File: src/rtl/imem_program_loader_if.sv
// Host-side instruction stream plus instruction-memory write port and
// loader status, bundled for the program loader.
interface imem_program_loader_if #(
    parameter int ADDR_W = 6
);
    // Host instruction stream
    logic              in_valid;
    logic              in_ready;
    logic [3:0]        in_op;
    logic [4:0]        in_rs;
    logic [4:0]        in_rt;
    logic [4:0]        in_rd;
    logic [5:0]        in_funct;
    logic [15:0]       in_imm;
    logic [25:0]       in_target;
    logic              in_last;
    logic              restart;

    // Instruction-memory write port
    logic              imem_we;
    logic [ADDR_W-1:0] imem_addr;
    logic [31:0]       imem_wdata;

    // Load status
    logic [ADDR_W:0]   words_loaded;
    logic              load_done;
    logic              full;
    logic              err;
    logic              cpu_rst_n;

    // Loader side
    modport slave (
        input  in_valid, in_op, in_rs, in_rt, in_rd, in_funct, in_imm,
               in_target, in_last, restart,
        output in_ready, imem_we, imem_addr, imem_wdata, words_loaded,
               load_done, full, err, cpu_rst_n
    );

    // Host side
    modport master (
        output in_valid, in_op, in_rs, in_rt, in_rd, in_funct, in_imm,
               in_target, in_last, restart,
        input  in_ready, imem_we, imem_addr, imem_wdata, words_loaded,
               load_done, full, err, cpu_rst_n
    );
endinterface

File: src/rtl/imem_program_loader.sv
// Program loader: encodes symbolic MIPS instructions from a host into
// machine words, writes them sequentially into instruction memory from
// address 0, and holds the processor in reset until the load completes.
module imem_program_loader #(
    parameter int ADDR_W = 6,
    parameter int DEPTH  = 64
) (
    input  logic                  clk,
    input  logic                  rst_n,
    imem_program_loader_if.slave  bus
);
    typedef enum logic [1:0] {
        S_IDLE  = 2'd0,
        S_WRITE = 2'd1,
        S_DONE  = 2'd2,
        S_ERR   = 2'd3
    } state_t;

    localparam logic [ADDR_W-1:0] LAST_ADDR = ADDR_W'(DEPTH - 1);
    localparam logic [ADDR_W-1:0] ADDR_ONE  = ADDR_W'(1);
    localparam logic [ADDR_W:0]   WORD_ONE  = (ADDR_W + 1)'(1);

    state_t            state_q, state_d;
    logic              imem_we_q, imem_we_d;
    logic [ADDR_W-1:0] imem_addr_q, imem_addr_d;
    logic [31:0]       imem_wdata_q, imem_wdata_d;
    logic [ADDR_W:0]   words_loaded_q, words_loaded_d;
    logic              load_done_q, load_done_d;
    logic              full_q, full_d;
    logic              err_q, err_d;
    logic              cpu_rst_n_q, cpu_rst_n_d;
    logic              last_q, last_d;

    logic [31:0]       enc_word;
    logic              enc_legal;
    logic              transfer;

    // Encode the presented instruction; opcodes 10-15 are flagged illegal
    always_comb begin
        enc_word  = 32'd0;
        enc_legal = 1'b1;
        unique case (bus.in_op)
            4'd0: enc_word = {6'b000000, bus.in_rs, bus.in_rt, bus.in_rd, 5'b00000, bus.in_funct};
            4'd1: enc_word = {6'b100011, bus.in_rs, bus.in_rt, bus.in_imm};
            4'd2: enc_word = {6'b101011, bus.in_rs, bus.in_rt, bus.in_imm};
            4'd3: enc_word = {6'b000100, bus.in_rs, bus.in_rt, bus.in_imm};
            4'd4: enc_word = {6'b001000, bus.in_rs, bus.in_rt, bus.in_imm};
            4'd5: enc_word = {6'b001100, bus.in_rs, bus.in_rt, bus.in_imm};
            4'd6: enc_word = {6'b000010, bus.in_target};
            4'd7: enc_word = {6'b001101, bus.in_rs, bus.in_rt, bus.in_imm};
            4'd8: enc_word = {6'b001111, 5'b00000, bus.in_rt, bus.in_imm};
            4'd9: enc_word = {6'b001001, bus.in_rs, bus.in_rt, bus.in_imm};
            default: enc_legal = 1'b0;
        endcase
    end

    assign transfer = bus.in_valid && (state_q == S_IDLE);

    // Next-state and registered-output logic; restart overrides every state
    always_comb begin
        state_d        = state_q;
        imem_we_d      = 1'b0;
        imem_addr_d    = imem_addr_q;
        imem_wdata_d   = imem_wdata_q;
        words_loaded_d = words_loaded_q;
        load_done_d    = load_done_q;
        full_d         = full_q;
        err_d          = err_q;
        cpu_rst_n_d    = cpu_rst_n_q;
        last_d         = last_q;

        if (bus.restart) begin
            // A write already on the bus this cycle still completes, since
            // imem_we_q is high for the whole WRITE cycle.
            state_d        = S_IDLE;
            imem_addr_d    = '0;
            words_loaded_d = '0;
            load_done_d    = 1'b0;
            full_d         = 1'b0;
            err_d          = 1'b0;
            cpu_rst_n_d    = 1'b0;
        end else begin
            unique case (state_q)
                S_IDLE: begin
                    if (transfer) begin
                        if (enc_legal) begin
                            imem_wdata_d = enc_word;
                            last_d       = bus.in_last;
                            imem_we_d    = 1'b1;
                            state_d      = S_WRITE;
                        end else begin
                            err_d   = 1'b1;
                            state_d = S_ERR;
                        end
                    end
                end
                S_WRITE: begin
                    words_loaded_d = words_loaded_q + WORD_ONE;
                    if (last_q) begin
                        load_done_d = 1'b1;
                        cpu_rst_n_d = 1'b1;
                        state_d     = S_DONE;
                    end else if (imem_addr_q == LAST_ADDR) begin
                        // Memory is full: stop here rather than wrap.
                        full_d      = 1'b1;
                        load_done_d = 1'b1;
                        cpu_rst_n_d = 1'b1;
                        state_d     = S_DONE;
                    end else begin
                        imem_addr_d = imem_addr_q + ADDR_ONE;
                        state_d     = S_IDLE;
                    end
                end
                S_DONE: begin
                    state_d = S_DONE;
                end
                S_ERR: begin
                    state_d = S_ERR;
                end
                default: state_d = S_IDLE;
            endcase
        end
    end

    // State and output registers with asynchronous reset
    always_ff @(posedge clk or negedge rst_n) begin
        if (!rst_n) begin
            state_q        <= S_IDLE;
            imem_we_q      <= 1'b0;
            imem_addr_q    <= '0;
            imem_wdata_q   <= '0;
            words_loaded_q <= '0;
            load_done_q    <= 1'b0;
            full_q         <= 1'b0;
            err_q          <= 1'b0;
            cpu_rst_n_q    <= 1'b0;
            last_q         <= 1'b0;
        end else begin
            state_q        <= state_d;
            imem_we_q      <= imem_we_d;
            imem_addr_q    <= imem_addr_d;
            imem_wdata_q   <= imem_wdata_d;
            words_loaded_q <= words_loaded_d;
            load_done_q    <= load_done_d;
            full_q         <= full_d;
            err_q          <= err_d;
            cpu_rst_n_q    <= cpu_rst_n_d;
            last_q         <= last_d;
        end
    end

    assign bus.in_ready     = (state_q == S_IDLE);
    assign bus.imem_we      = imem_we_q;
    assign bus.imem_addr    = imem_addr_q;
    assign bus.imem_wdata   = imem_wdata_q;
    assign bus.words_loaded = words_loaded_q;
    assign bus.load_done    = load_done_q;
    assign bus.full         = full_q;
    assign bus.err          = err_q;
    assign bus.cpu_rst_n    = cpu_rst_n_q;
endmodule

File: src/flat_wrapper.sv
// flat-port wrapper written by rule: the top's interface ports become plain ports
module imem_program_loader_flat 
#(
    parameter int ADDR_W = 6,
    parameter int DEPTH  = 64
)
  (clk, rst_n, bus_in_valid, bus_in_op, bus_in_rs, bus_in_rt, bus_in_rd, bus_in_funct, bus_in_imm, bus_in_target, bus_in_last, bus_restart, bus_in_ready, bus_imem_we, bus_imem_addr, bus_imem_wdata, bus_words_loaded, bus_load_done, bus_full, bus_err, bus_cpu_rst_n);
  imem_program_loader_if #(.ADDR_W(ADDR_W)) bus_i ();
  input  logic clk;
  input  logic rst_n;
  input wire logic [$bits(bus_i.in_valid)-1:0] bus_in_valid;
  input wire logic [$bits(bus_i.in_op)-1:0] bus_in_op;
  input wire logic [$bits(bus_i.in_rs)-1:0] bus_in_rs;
  input wire logic [$bits(bus_i.in_rt)-1:0] bus_in_rt;
  input wire logic [$bits(bus_i.in_rd)-1:0] bus_in_rd;
  input wire logic [$bits(bus_i.in_funct)-1:0] bus_in_funct;
  input wire logic [$bits(bus_i.in_imm)-1:0] bus_in_imm;
  input wire logic [$bits(bus_i.in_target)-1:0] bus_in_target;
  input wire logic [$bits(bus_i.in_last)-1:0] bus_in_last;
  input wire logic [$bits(bus_i.restart)-1:0] bus_restart;
  output wire logic [$bits(bus_i.in_ready)-1:0] bus_in_ready;
  output wire logic [$bits(bus_i.imem_we)-1:0] bus_imem_we;
  output wire logic [$bits(bus_i.imem_addr)-1:0] bus_imem_addr;
  output wire logic [$bits(bus_i.imem_wdata)-1:0] bus_imem_wdata;
  output wire logic [$bits(bus_i.words_loaded)-1:0] bus_words_loaded;
  output wire logic [$bits(bus_i.load_done)-1:0] bus_load_done;
  output wire logic [$bits(bus_i.full)-1:0] bus_full;
  output wire logic [$bits(bus_i.err)-1:0] bus_err;
  output wire logic [$bits(bus_i.cpu_rst_n)-1:0] bus_cpu_rst_n;
  assign bus_i.in_valid = bus_in_valid;
  assign bus_i.in_op = bus_in_op;
  assign bus_i.in_rs = bus_in_rs;
  assign bus_i.in_rt = bus_in_rt;
  assign bus_i.in_rd = bus_in_rd;
  assign bus_i.in_funct = bus_in_funct;
  assign bus_i.in_imm = bus_in_imm;
  assign bus_i.in_target = bus_in_target;
  assign bus_i.in_last = bus_in_last;
  assign bus_i.restart = bus_restart;
  assign bus_in_ready = bus_i.in_ready;
  assign bus_imem_we = bus_i.imem_we;
  assign bus_imem_addr = bus_i.imem_addr;
  assign bus_imem_wdata = bus_i.imem_wdata;
  assign bus_words_loaded = bus_i.words_loaded;
  assign bus_load_done = bus_i.load_done;
  assign bus_full = bus_i.full;
  assign bus_err = bus_i.err;
  assign bus_cpu_rst_n = bus_i.cpu_rst_n;
  imem_program_loader #(.ADDR_W(ADDR_W), .DEPTH(DEPTH)) u_core (.clk(clk), .rst_n(rst_n), .bus(bus_i));
endmodule
File: config.mk
export PLATFORM = asap7
export DESIGN_NAME = imem_program_loader_flat
export DESIGN_NICKNAME = d
export VERILOG_FILES = /design/src/rtl/imem_program_loader_if.sv /design/src/rtl/imem_program_loader.sv /design/src/flat_wrapper.sv
export SDC_FILE = /design/constraint.sdc
export NUM_CORES = 1
export LEC_CHECK = 0
export BUFFER_PORTS_ARGS = -buffer_cell BUFx2_ASAP7_75t_R
export CAP_MARGIN = 15
export CORE_MARGIN = 1
export CORE_UTILIZATION = 51
export CORNER = BC
export CTS_CLUSTER_DIAMETER = 8
export DETAILED_ROUTE_END_ITERATION = 10
export PLACE_DENSITY_LB_ADDON = 0.2
export SYNTH_ARGS = -nofsm -noshare
export SYNTH_HDL_FRONTEND = slang
export SYNTH_SLANG_ARGS = --single-unit
File: constraint.sdc
# times in ps, capacitances in fF
create_clock -name clk -period 220 [get_ports clk]
set_clock_uncertainty 5 [all_clocks]
set_input_delay 11 -clock clk [delete_from_list [all_inputs] [get_ports clk]]
set_output_delay 11 -clock clk [all_outputs]
set_load 5 [all_outputs]
# After elaboration in Yosys (flattened, before gate mapping)
# Index checks and enable logic that the tools add are counted.
# op_classes
n_reduce_logical	14
mux	29
n_addsub	2
eq_ne	17
n_bitwise	1
# ops
op	n
one-hot mux 32 bit (10 select lines)	1
two-way mux 6 bit	4
== test 4 x 3 -> 1 bit, second input constant	4
two-way mux 1 bit	16
two-way mux 7 bit	2
two-way mux 2 bit	5
OR reduction 10 bit	1
AND reduction 3 bit	3
== test 4 x 2 -> 1 bit, second input constant	2
== test 4 bit, second input constant	2
one-hot mux 2 bit (4 select lines)	1
nonzero test 2 bit	4
adder 7 x 1 -> 7 bit, second input constant	1
adder 6 x 1 -> 6 bit, second input constant	1
== test 6 bit, second input constant	1
!= test 2 bit, second input constant	3
== test 2 bit, second input constant	2
== test 4 x 1 -> 1 bit, second input constant	1
logical NOT 4 bit	1
AND reduction 4 bit	1
!= test 3 x 2 -> 1 bit, second input constant	1
nonzero test 3 bit	1
== test 2 x 1 -> 1 bit, second input constant	1
logical NOT 2 bit	1
other kinds (3)	3
# word_totals
out_inout_bits	51
wordCells	72
register_bits	52

# Longest topological paths before layout
# Gate-level depths: netlist (run 1).
# depth
depth_word	7
depth_mapped	7
mapped_depth_nobuf	4

# Worst setup path before layout (run 1)
# OpenSTA, ideal clock, no wires.
# synth_timing
kind	flip-flop to flip-flop
start	register u_core.state_q[0]
end	register u_core.imem_wdata_q[31], in the netlist u_core.bus.imem_wdata[31]
slack_ps	35.4
n_path_buf	3
path_stages_with_launch	8
arrival_time_ps	164.4
required_ps	199.7
synth_period_minus_slack_ps	184.6
path_cell_list	DFFASRHQNx1 -> BUFx2 -> NAND3x1 -> OR3x2 -> BUFx6f -> BUFx6f -> OR4x1 -> OAI21x1
# synth_via
elab_chain_cells	3
# synth_rtl
element	line_no	source
start, declared	imem_program_loader.sv:23	state_t state_q, state_d;
start signal, assigned	imem_program_loader.sv:139	state_q <= state_d;
logical NOT 2 bit *	imem_program_loader.sv:57, imem_program_loader.sv:83	
logical AND 1 bit	imem_program_loader.sv:57	assign transfer = bus.in_valid && (state_q == S_IDLE);
AND reduction 4 bit (no source line) *	n/a	
end signal, assigned	imem_program_loader.sv:142	imem_wdata_q <= imem_wdata_d;
end, declared	imem_program_loader.sv:26	logic [31:0] imem_wdata_q, imem_wdata_d;
# Every way passes the cells marked *; elsewhere a longest branch is shown, timed or not.
# A chain may end at the register's enable or synchronous reset.

# Worst setup path in the final report (run 1)
# layout_timing
start	register u_core.state_q[0]
end	register u_core.imem_wdata_q[19], in the netlist u_core.bus.imem_wdata[19]
# Same word-level chain as after synthesis.

==> impl_results.md, run 1 <==
- WP data arrival: 228 ps
- Largest net degree at the start of global routing: 52
- Share of layout cells above drive strength 1: 52.7%
- Tcrit/Tclk final: 92.1%
- Vias post-DR: 3,883
- Fmax: 4.93 GHz
- Syn Area/Cell: 0.143 sq um
- Vias in the first global route: 3,724
- Diode count: 0
- DR WL/cell: 1.73 um
- Final instance area: 61.0 sq um
- Crit path kind: reg2reg
- DP HPWL: 727 um
- Netlist Area Pre-Place: 41.7 sq um
- Setup bufs post-CTS: 0
- Net Sw Frac: 37.3%
- Worst min path class: in2async
- Slew at the pin closest to its max-slew limit: 168 ps
- Placed Instances: 513
- Synth area leader: DFFASRHQNx1
- Worst EP required: 246 ps
- # DRC: 0
- Cell Count, Final, Fillers Out: 616
- Mapped Cells: 291
- Core Util, Final: 76.4%
- Fin nets: 622
- Clk Latency, worst-skew pair: 42 ps
- Vias per inst: 6.30
- # clock sinks: 51
- Netlist cell types: 32
- Worst slew margin: 47.5%
- Routability congestion estimate: 0.529
- DRT antenna net count: 0
- Pleak: 29.3 nW
- P&R area growth vs syn: 46.3%
- Largest family of logic cells by synthesized area: compound AO/OA/AOI/OAI gates
- # IOs: 123
- Drt total wl: 1.07 mm
- Worst VDD drop: 0.00552 V
- Maximum Capacitance Violations: 0
- Setup crit start kind: register
- Compound-Gate Fraction of Synth Area: 25.4%
- Top cells by area, synth: DFFASRHQNx1 (46%), INVx1 (6.0%), AO221x1 (5.9%)
- Setup-failing EPs final: 0
- Comb power frac: 46.7%
- Post-CTS sizing: 0
- Dpl cell area: 53.2 sq um
- Full die area: 122 sq um
- Clk slew on worst S/H paths: 33 ps
- Switching Power: 0.419 mW
- Congestion Overflow GR: 0
- Int Power: 0.705 mW
- Min Clock Period, post-route: 203 ps
- Status: finished clean
- Most common cell after layout, fill and taps aside: BUFx2
- Syn. warnings: 1
- Area fraction of the dominant cell type after synthesis: 46.4%
- Critical path peak fanout: 14
- Num CTS Buffers: 5
- Hold Fails Final Rpt: 0
- CTS Buffer Depth: 2
- RSZ-0062 raised after global routing: no
- Power share of the clock group: 17.0%
- First-pass GRT wire length: 1.66 mm
- Crit path capture type: register
- Die height: 11.0 um
- CTS tree: built
- Row Count: 33
- Synth Register Bits: 51
- Post-synthesis adder-cell area fraction: 0%
- PortBufs: 121
- Core area: 79.9 sq um
- GR Util All Layers: 10.5%
- Initial Util: 52.2%
- Reg power frac: 36.3%
- Most frequent cells in the layout: BUFx2 (222), INVx1 (57), DFFASRHQNx1 (51), TIEHIx1 (51), AND3x1 (20)
- Die width: 11.0 um
- Simple-gate share of the synthesized area: 14.6%
- DRT iter0 DRCs: 117
- CTS root buffer: BUFx2
- Final Max Slew Viols: 0
- CTS H-tree depth: 2
- Setup_tns: 0 ps
- XOR/XNOR Fraction of Synth Area: 2.69%
- Drt first pass iters: 4
- Power density of the placed cells: 18,400 nW/um^2
- Fillers: 410
- Seq/Total Area, Yosys: 46.4%
==> logic make-up after synthesis <==
family / count (synthesis)
buffers and inverters: 79
flip-flops: 51
AND/OR/NAND/NOR: 66
other: 2
XOR/XNOR: 7
AO/OA/AOI/OAI: 86
==> state kept, by name, summed over array words and instances (netlist names) <==
register,count
u_core.bus.err,1
u_core.bus.imem_we,1
u_core.last_q,1
u_core.bus.imem_wdata,31
u_core.bus.imem_addr,6
u_core.bus.words_loaded,7
u_core.state_q,2
u_core.bus.cpu_rst_n,1
u_core.bus.full,1
==> repair_timing <==
action | CTS | global route
endpoints found under the setup margin | 0 | 0
hold buffers | 89 | 7
endpoints found under the hold margin | 68 | 5
==> power groups by stage <==
stage / Sequential [mW] / Combinational [mW] / Clock [mW]
finish: 0.408 / 0.525 / 0.191
detailed placement: 0.417 / 0.447 / 0
floorplan: 0.412 / 0.323 / 0
global route: 0.412 / 0.544 / 0.201
CTS: 0.408 / 0.515 / 0.191
global placement: 0.417 / 0.444 / 0
==> layout make-up <==
| class | instances | area [sq um] | share of cell area [%] |
|---|---|---|---|
| tie | 52 | 2.27 | 3.73 |
| sequential | 51 | 19.3 | 31.7 |
| timing repair buffer | 224 | 16.4 | 26.9 |
| inverter | 57 | 2.49 | 4.09 |
| tap | 66 | 1.92 | 3.15 |
| multi-input combinational | 159 | 17.8 | 29.2 |
| clock buffer | 7 | 0.773 | 1.27 |
==> critical path, cell delays in order (launching register included) <==
cell,delay [ps]
DFFASRHQNx1,51
NAND3x1,19
OR3x2,28
BUFx3,26
AO221x1,19
BUFx2,14
OA21x2,15
BUFx2,12
==> path summary, 6_finish.rpt <==
| kind | from | end | slack (ps) | depth (start not counted) |
|---|---|---|---|---|
| min | rst_n | u_core.bus.imem_wdata[19] | 0.3 | 2 |
| min in group clk | bus_in_imm[10] | u_core.bus.imem_wdata[10] | 2 | 4 |
| min reg2reg | u_core.bus.imem_wdata[28] | u_core.bus.imem_wdata[28] | 33 | 1 |
| max in group asynchronous | rst_n | u_core.bus.words_loaded[6] | 173 | 2 |
| max reg2reg | u_core.state_q[0] | u_core.bus.imem_wdata[19] | 17 | 7 |
| max | u_core.state_q[0] | u_core.bus.imem_wdata[19] | 17 | 7 |
==> synth_stat cells (all sizes together) <==
cell type,n
AND2,9
AND3,20
AND4,2
AND5,1
AO21,14
AO221,17
AO32,6
AOI21,1
AOI22,2
AOI221,1
BUF,22
DFFASRHQN,51
INV,57
NAND2,10
NAND3,1
NOR2,9
OA21,17
OA211,7
OA22,16
OA31,1
OAI21,4
OR2,1
OR3,6
OR4,3
OR5,4
TIEHI,1
TIELO,1
XNOR2,6
XOR2,1
==> routing by layer <==
metal / vias up / global-route usage [%] / routed length [um]
M1: 1468 / - / -
M2: 2041 / 19.9 / 324
M3: 287 / 22.9 / 547
M4: 87 / 3.78 / 113
M5: 0 / 4.68 / 79
M6: 0 / 0 / 0
M7: - / 0 / 0
==> through the flow <==
step / hold WS, ps / worst slack, ps / power [mW]
after detailed placement: 22.3 / 41.7 / 0.864
after global placement: 22.5 / 43.7 / 0.861
after CTS: 0.0939 / 16.4 / 1.11
after floorplan: -10.9 / 35.4 / 0.735
final: 0.291 / 17.3 / 1.12
after global routing: 0.0966 / 11.2 / 1.16
No activity file was read; power rests on OpenSTA's default activity.
==> inputs of run 2 (changes only) <==
--- a/config.mk
+++ b/config.mk
@@ -8,10 +8,12 @@
 export BUFFER_PORTS_ARGS = -buffer_cell BUFx2_ASAP7_75t_R
 export CAP_MARGIN = 15
 export CORE_MARGIN = 1
-export CORE_UTILIZATION = 51
+export CORE_UTILIZATION = 52
 export CORNER = BC
+export CTS_BUF_LIST = BUFx4_ASAP7_75t_R
 export CTS_CLUSTER_DIAMETER = 8
 export DETAILED_ROUTE_END_ITERATION = 10
+export MAX_ROUTING_LAYER = M5
 export PLACE_DENSITY_LB_ADDON = 0.2
 export SYNTH_ARGS = -nofsm -noshare
 export SYNTH_HDL_FRONTEND = slang
==> run 2 against run 1 <==
Critical path depth stayed put. Die area down 1.6%. First-iteration DRC count up 56%. Setup slack got worse by 8.3 ps. Highest routed layer unchanged.
==> impl_results.md, run 2 (same netlist as run 1, synthesis figures left out) <==
- Area taken by multi-input logic gates: 17.8 sq um
- Most frequent cells in the layout: BUFx2 (212), INVx1 (57), DFFASRHQNx1 (51), TIEHIx1 (51), AND3x1 (20)
- Initial Util: 54.2%
- Most common cell after layout, fill and taps aside: BUFx2
- Clk Latency, worst-skew pair: 44 ps
- Num CTS Buffers: 5
- Clk slew on worst S/H paths: 21 ps
- # DRC: 0
- Total Power: 1.11 mW
- Final Max Slew Viols: 0
- Crit path kind: reg2reg
- CTS H-tree depth: 2
- DRT iter0 DRCs: 183
- Worst VDD drop: 0.00586 V
- Setup-failing EPs final: 0
- DRT antenna net count: 0
- Post-CTS sizing: 0
- Wl on M2: 346 um
- Vias in the first global route: 3,723
- Switching Power: 0.422 mW
- Worst min path class: in2reg
- Slew at the pin closest to its max-slew limit: 163 ps
- M4 routed WL: 137 um
- Fin nets: 616
- Comb power frac: 46.8%
- WP data arrival: 237 ps
- Share of layout cells above drive strength 1: 52.3%
- Crit path capture type: register
- DP HPWL: 737 um
- Largest net degree at the start of global routing: 52
- Hold Fails Final Rpt: 0
- Largest stage delay, worst path: 60 ps
- Congestion Overflow GR: 0
- First-pass GRT wire length: 1.75 mm
- Power density of the placed cells: 18,300 nW/um^2
- Critical Path, Cell by Cell: NAND3x1 > OR3x2 > BUFx3 > AO221x1 > BUFx2 > OA21x2 > BUFx2
- Drt total wl: 1.11 mm
- GR Util All Layers: 14.7%
- Die height: 11.0 um
- Min Clock Period, post-route: 211 ps
- Row Count: 32
- Core area: 77.0 sq um
- Setup_tns: 0 ps
- RSZ-0062 raised after global routing: no
- CTS Buffer Depth: 2
- Maximum Capacitance Violations: 0
- Final hold slack: 0.686 ps
- Fillers: 366
- # clock sinks: 51
- Critical Path Most Common Cell: BUFx2
- Drt first pass iters: 4
- CTS tree: built
- Setup crit start kind: register
- Status: finished clean
- Fin worst setup slack: 9.03 ps
- Int Power: 0.685 mW
- PortBufs: 121
- Diode count: 0
- Critical path peak fanout: 22
- Routability congestion estimate: 0.641
- Sequential Area: 19.3 sq um
- M3 wire length: 547 um
- Power share of the clock group: 16.1%
- # IOs: 123
- Fmax: 4.74 GHz
- DR WL/cell: 1.83 um
- Max reg flops: 31
- Vias post-DR: 3,947
- Tcrit/Tclk final: 95.9%
- Full die area: 120 sq um
- Net Sw Frac: 38.1%
- Reg power frac: 37.0%
- CTS root buffer: BUFx4
- Worst slew margin: 49.0%
- Die width: 11.0 um
- Vias per inst: 6.48
- P&R area growth vs syn: 45.0%
- Worst EP required: 246 ps
- Pleak: 28.9 nW
- Pre-CTS WS: 35.7 ps
- Worst path slowest cell: DFFASRHQNx1
run 2: timing repair:
item	in CTS	in global routing
hold buffers	88	3
setup buffers	0	1
endpoints found under the setup margin	0	2
endpoints found under the hold margin	67	3
run 2: path summary, 6_finish.rpt:
check / from / end / slack [ps] / cells past startpoint
max reg2reg: u_core.state_q[1] / u_core.bus.imem_wdata[19] / 9 / 7
min in group asynchronous: rst_n / u_core.bus.words_loaded[2] / 4 / 2
min: bus_in_rs[4] / u_core.bus.imem_wdata[25] / 0.7 / 3
max in group asynchronous: rst_n / u_core.bus.imem_wdata[1] / 174 / 2
min reg2reg: u_core.bus.imem_wdata[31] / u_core.bus.imem_wdata[31] / 34 / 1
max: u_core.state_q[1] / u_core.bus.imem_wdata[19] / 9 / 7
run 2: routing by layer:
metal | global-route usage, % | share of wire [%]
M7 | - | 0
M5 | 5.04 | 7.3
M2 | 23.6 | 31
M6 | - | 0
M4 | 2.66 | 12
M3 | 23.7 | 49
run 2: worst max-delay path, delay by kind of cell (launching register included):
kind / cells / cell delay, ps
AO/OA/AOI/OAI: 2 / 37
buffers and inverters: 3 / 51
AND/OR/NAND/NOR: 2 / 40
flip-flops: 1 / 60
run 2: layout make-up:
| cell class | instances | share of cell area [%] |
|---|---|---|
| Sequential cell | 51 | 32.0 |
| Clock buffer | 6 | 1.01 |
| Multi-Input combinational cell | 159 | 29.4 |
| Clock inverter | 2 | 0.193 |
| Timing Repair Buffer | 218 | 26.4 |
| Tie cell | 52 | 3.76 |
| Tap cell | 64 | 3.09 |
| Inverter | 57 | 4.12 |
run 2: per-stage QoR:
step	cells	area, sq um	util, %
2_1_floorplan	341	43.9	-
3_3_place_gp	509	53.0	68.9
3_5_place_dp	509	53.0	68.9
4_1_cts	605	60.2	78.1
5_1_grt	609	60.5	78.5
6_report	609	60.5	78.5
run 2: power groups by stage:
stage          combinational [mW]  sequential, mW  clock, mW
6_report                    0.518           0.410      0.179
2_1_floorplan               0.323           0.412          0
5_1_grt                     0.537           0.413      0.187
3_3_place_gp                0.441           0.418          0
3_5_place_dp                0.445           0.418          0
4_1_cts                     0.511           0.410      0.180
==> inputs of run 3 (changes only) <==
--- a/config.mk
+++ b/config.mk
@@ -14,7 +14,7 @@
 export CTS_CLUSTER_DIAMETER = 8
 export DETAILED_ROUTE_END_ITERATION = 10
 export MAX_ROUTING_LAYER = M5
-export PLACE_DENSITY_LB_ADDON = 0.2
+export PLACE_DENSITY = 0.89
 export SYNTH_ARGS = -nofsm -noshare
 export SYNTH_HDL_FRONTEND = slang
 export SYNTH_SLANG_ARGS = --single-unit
==> run 3 against run 2 <==
Clock power increased by 3%. Via count decreased by 0.56%. Critical path type unchanged. The run now ends with negative hold slack unresolved. Sequential power about the same.
==> impl_results.md, run 3 (same netlist as run 1, synthesis figures left out) <==
- Pre-CTS WS: 35.1 ps
- Fmax: 4.66 GHz
- Row Count: 32
- P&R area growth vs syn: 45.5%
- Maximum Capacitance Violations: 0
- Max reg flops: 31
- # clock sinks: 51
- Hold Fails Final Rpt: 6
- Num CTS Buffers: 5
- Final hold slack: -6.47 ps
- Fin worst setup slack: 5.56 ps
- RSZ-0062 raised after global routing: no
- Failing checks: negative hold slack
- # DRC: 0
- Die width: 11.0 um
- Min Clock Period, post-route: 214 ps
- Worst min path class: in2async
- Post-CTS sizing: 0
- Clk slew on worst S/H paths: 23 ps
- GR Util All Layers: 15.0%
- CTS Buffer Depth: 2
- Full die area: 120 sq um
- # IOs: 123
- Core area: 77.0 sq um
- Critical path peak fanout: 38
- DR WL/cell: 1.87 um
- Worst slew margin: 41.0%
- Die height: 11.0 um
- Total Power: 1.12 mW
- Clk Latency, worst-skew pair: 44 ps
- CTS root buffer: BUFx4
- DP HPWL: 726 um
- Routability congestion estimate: 0.591
- Power density of the placed cells: 18,500 nW/um^2
- Tcrit/Tclk final: 97.5%
- CTS H-tree depth: 2
- Final instance area: 60.7 sq um
- Worst VDD drop: 0.00547 V
- Setup crit start kind: register
- Dpl cell area: 53.1 sq um
- Congestion Overflow GR: 0
- WP data arrival: 240 ps
- First-pass GRT wire length: 1.81 mm
- Most frequent cells in the layout: BUFx2 (215), INVx1 (57), DFFASRHQNx1 (51), TIEHIx1 (51), AND3x1 (20)
- Fin nets: 618
- Final Max Slew Viols: 0
- DRT iter0 DRCs: 145
- Vias per inst: 6.42
- DRT antenna net count: 0
- PortBufs: 121
- Status: finished with violations
- Drt total wl: 1.15 mm
- Crit path capture type: register
- Most common cell after layout, fill and taps aside: BUFx2
- Pleak: 29.0 nW
- Vias post-DR: 3,925
- Initial Util: 54.2%
- Vias in the first global route: 3,902
- Drt first pass iters: 6
- Worst EP required: 246 ps
- Slew at the pin closest to its max-slew limit: 189 ps
- Share of layout cells above drive strength 1: 52.5%
- Diode count: 0
- Setup-failing EPs final: 0
- CTS tree: built
- Crit path kind: reg2reg
- Largest net degree at the start of global routing: 52
- Setup_tns: 0 ps
## run 3: path summary, 6_finish.rpt
kind	slack [ps]	to	from	cells after the start
setup reg to reg	6	u_core.bus.imem_wdata[16]	u_core.state_q[0]	7
min in group clk	1	u_core.bus.imem_wdata[25]	bus_in_target[25]	4
max in group asynchronous	169	u_core.bus.imem_wdata[0]	rst_n	2
setup / recovery	6	u_core.bus.imem_wdata[16]	u_core.state_q[0]	7
hold / removal	-6	u_core.bus.words_loaded[3]	rst_n	2
hold reg to reg	34	u_core.bus.imem_wdata[29]	u_core.bus.imem_wdata[29]	1
## run 3: through the flow
step	util (%)	hold WS, ps	instances
final	78.8	-6.47	611
after global routing	78.8	0.189	611
after CTS	78.5	0.000167	608
after detailed placement	68.9	21.7	509
after global placement	68.9	21.9	509
after floorplan	-	-10.9	341
## run 3: area by class of cell
type / count / area [sq um]
fill: 326 / 16.3
clock inverter: 2 / 0.146
clock buffer: 6 / 0.612
tap: 64 / 1.87
multi-input combinational: 159 / 17.8
tie: 52 / 2.27
sequential: 51 / 19.3
inverter: 57 / 2.49
timing repair buffer: 220 / 16.2
## run 3: routing by layer
layer  wire (um)  GRT usage, %  vias to the layer above
M1             -             -                     1461
M2           373          24.5                     2049
M3           565          23.6                      354
M4           146          4.19                       61
M5            60          4.04                        0
M6             0             -                        0
M7             0             -                        -
## run 3: power by group
part           leakage (nW)  internal, mW  switching [mW]
clock                 0.554        0.0701           0.115
combinational          22.7         0.246           0.285
sequential             5.77         0.375          0.0337
total                  29.0         0.692           0.433
## run 3: worst max-delay path, stage by stage (launching register included)
cell and delay (ps):
DFFASRHQNx1 49, NAND3x1 20, OR3x2 18, BUFx3 39, AO221x1 26, BUFx2 14, OA21x2 16, BUFx2 13
## run 3: repair_timing
action / 4_1_cts / 5_1_grt
hold buffers: 91 / 3
endpoints found under the hold margin: 67 / 2
setup buffers: 0 / 0
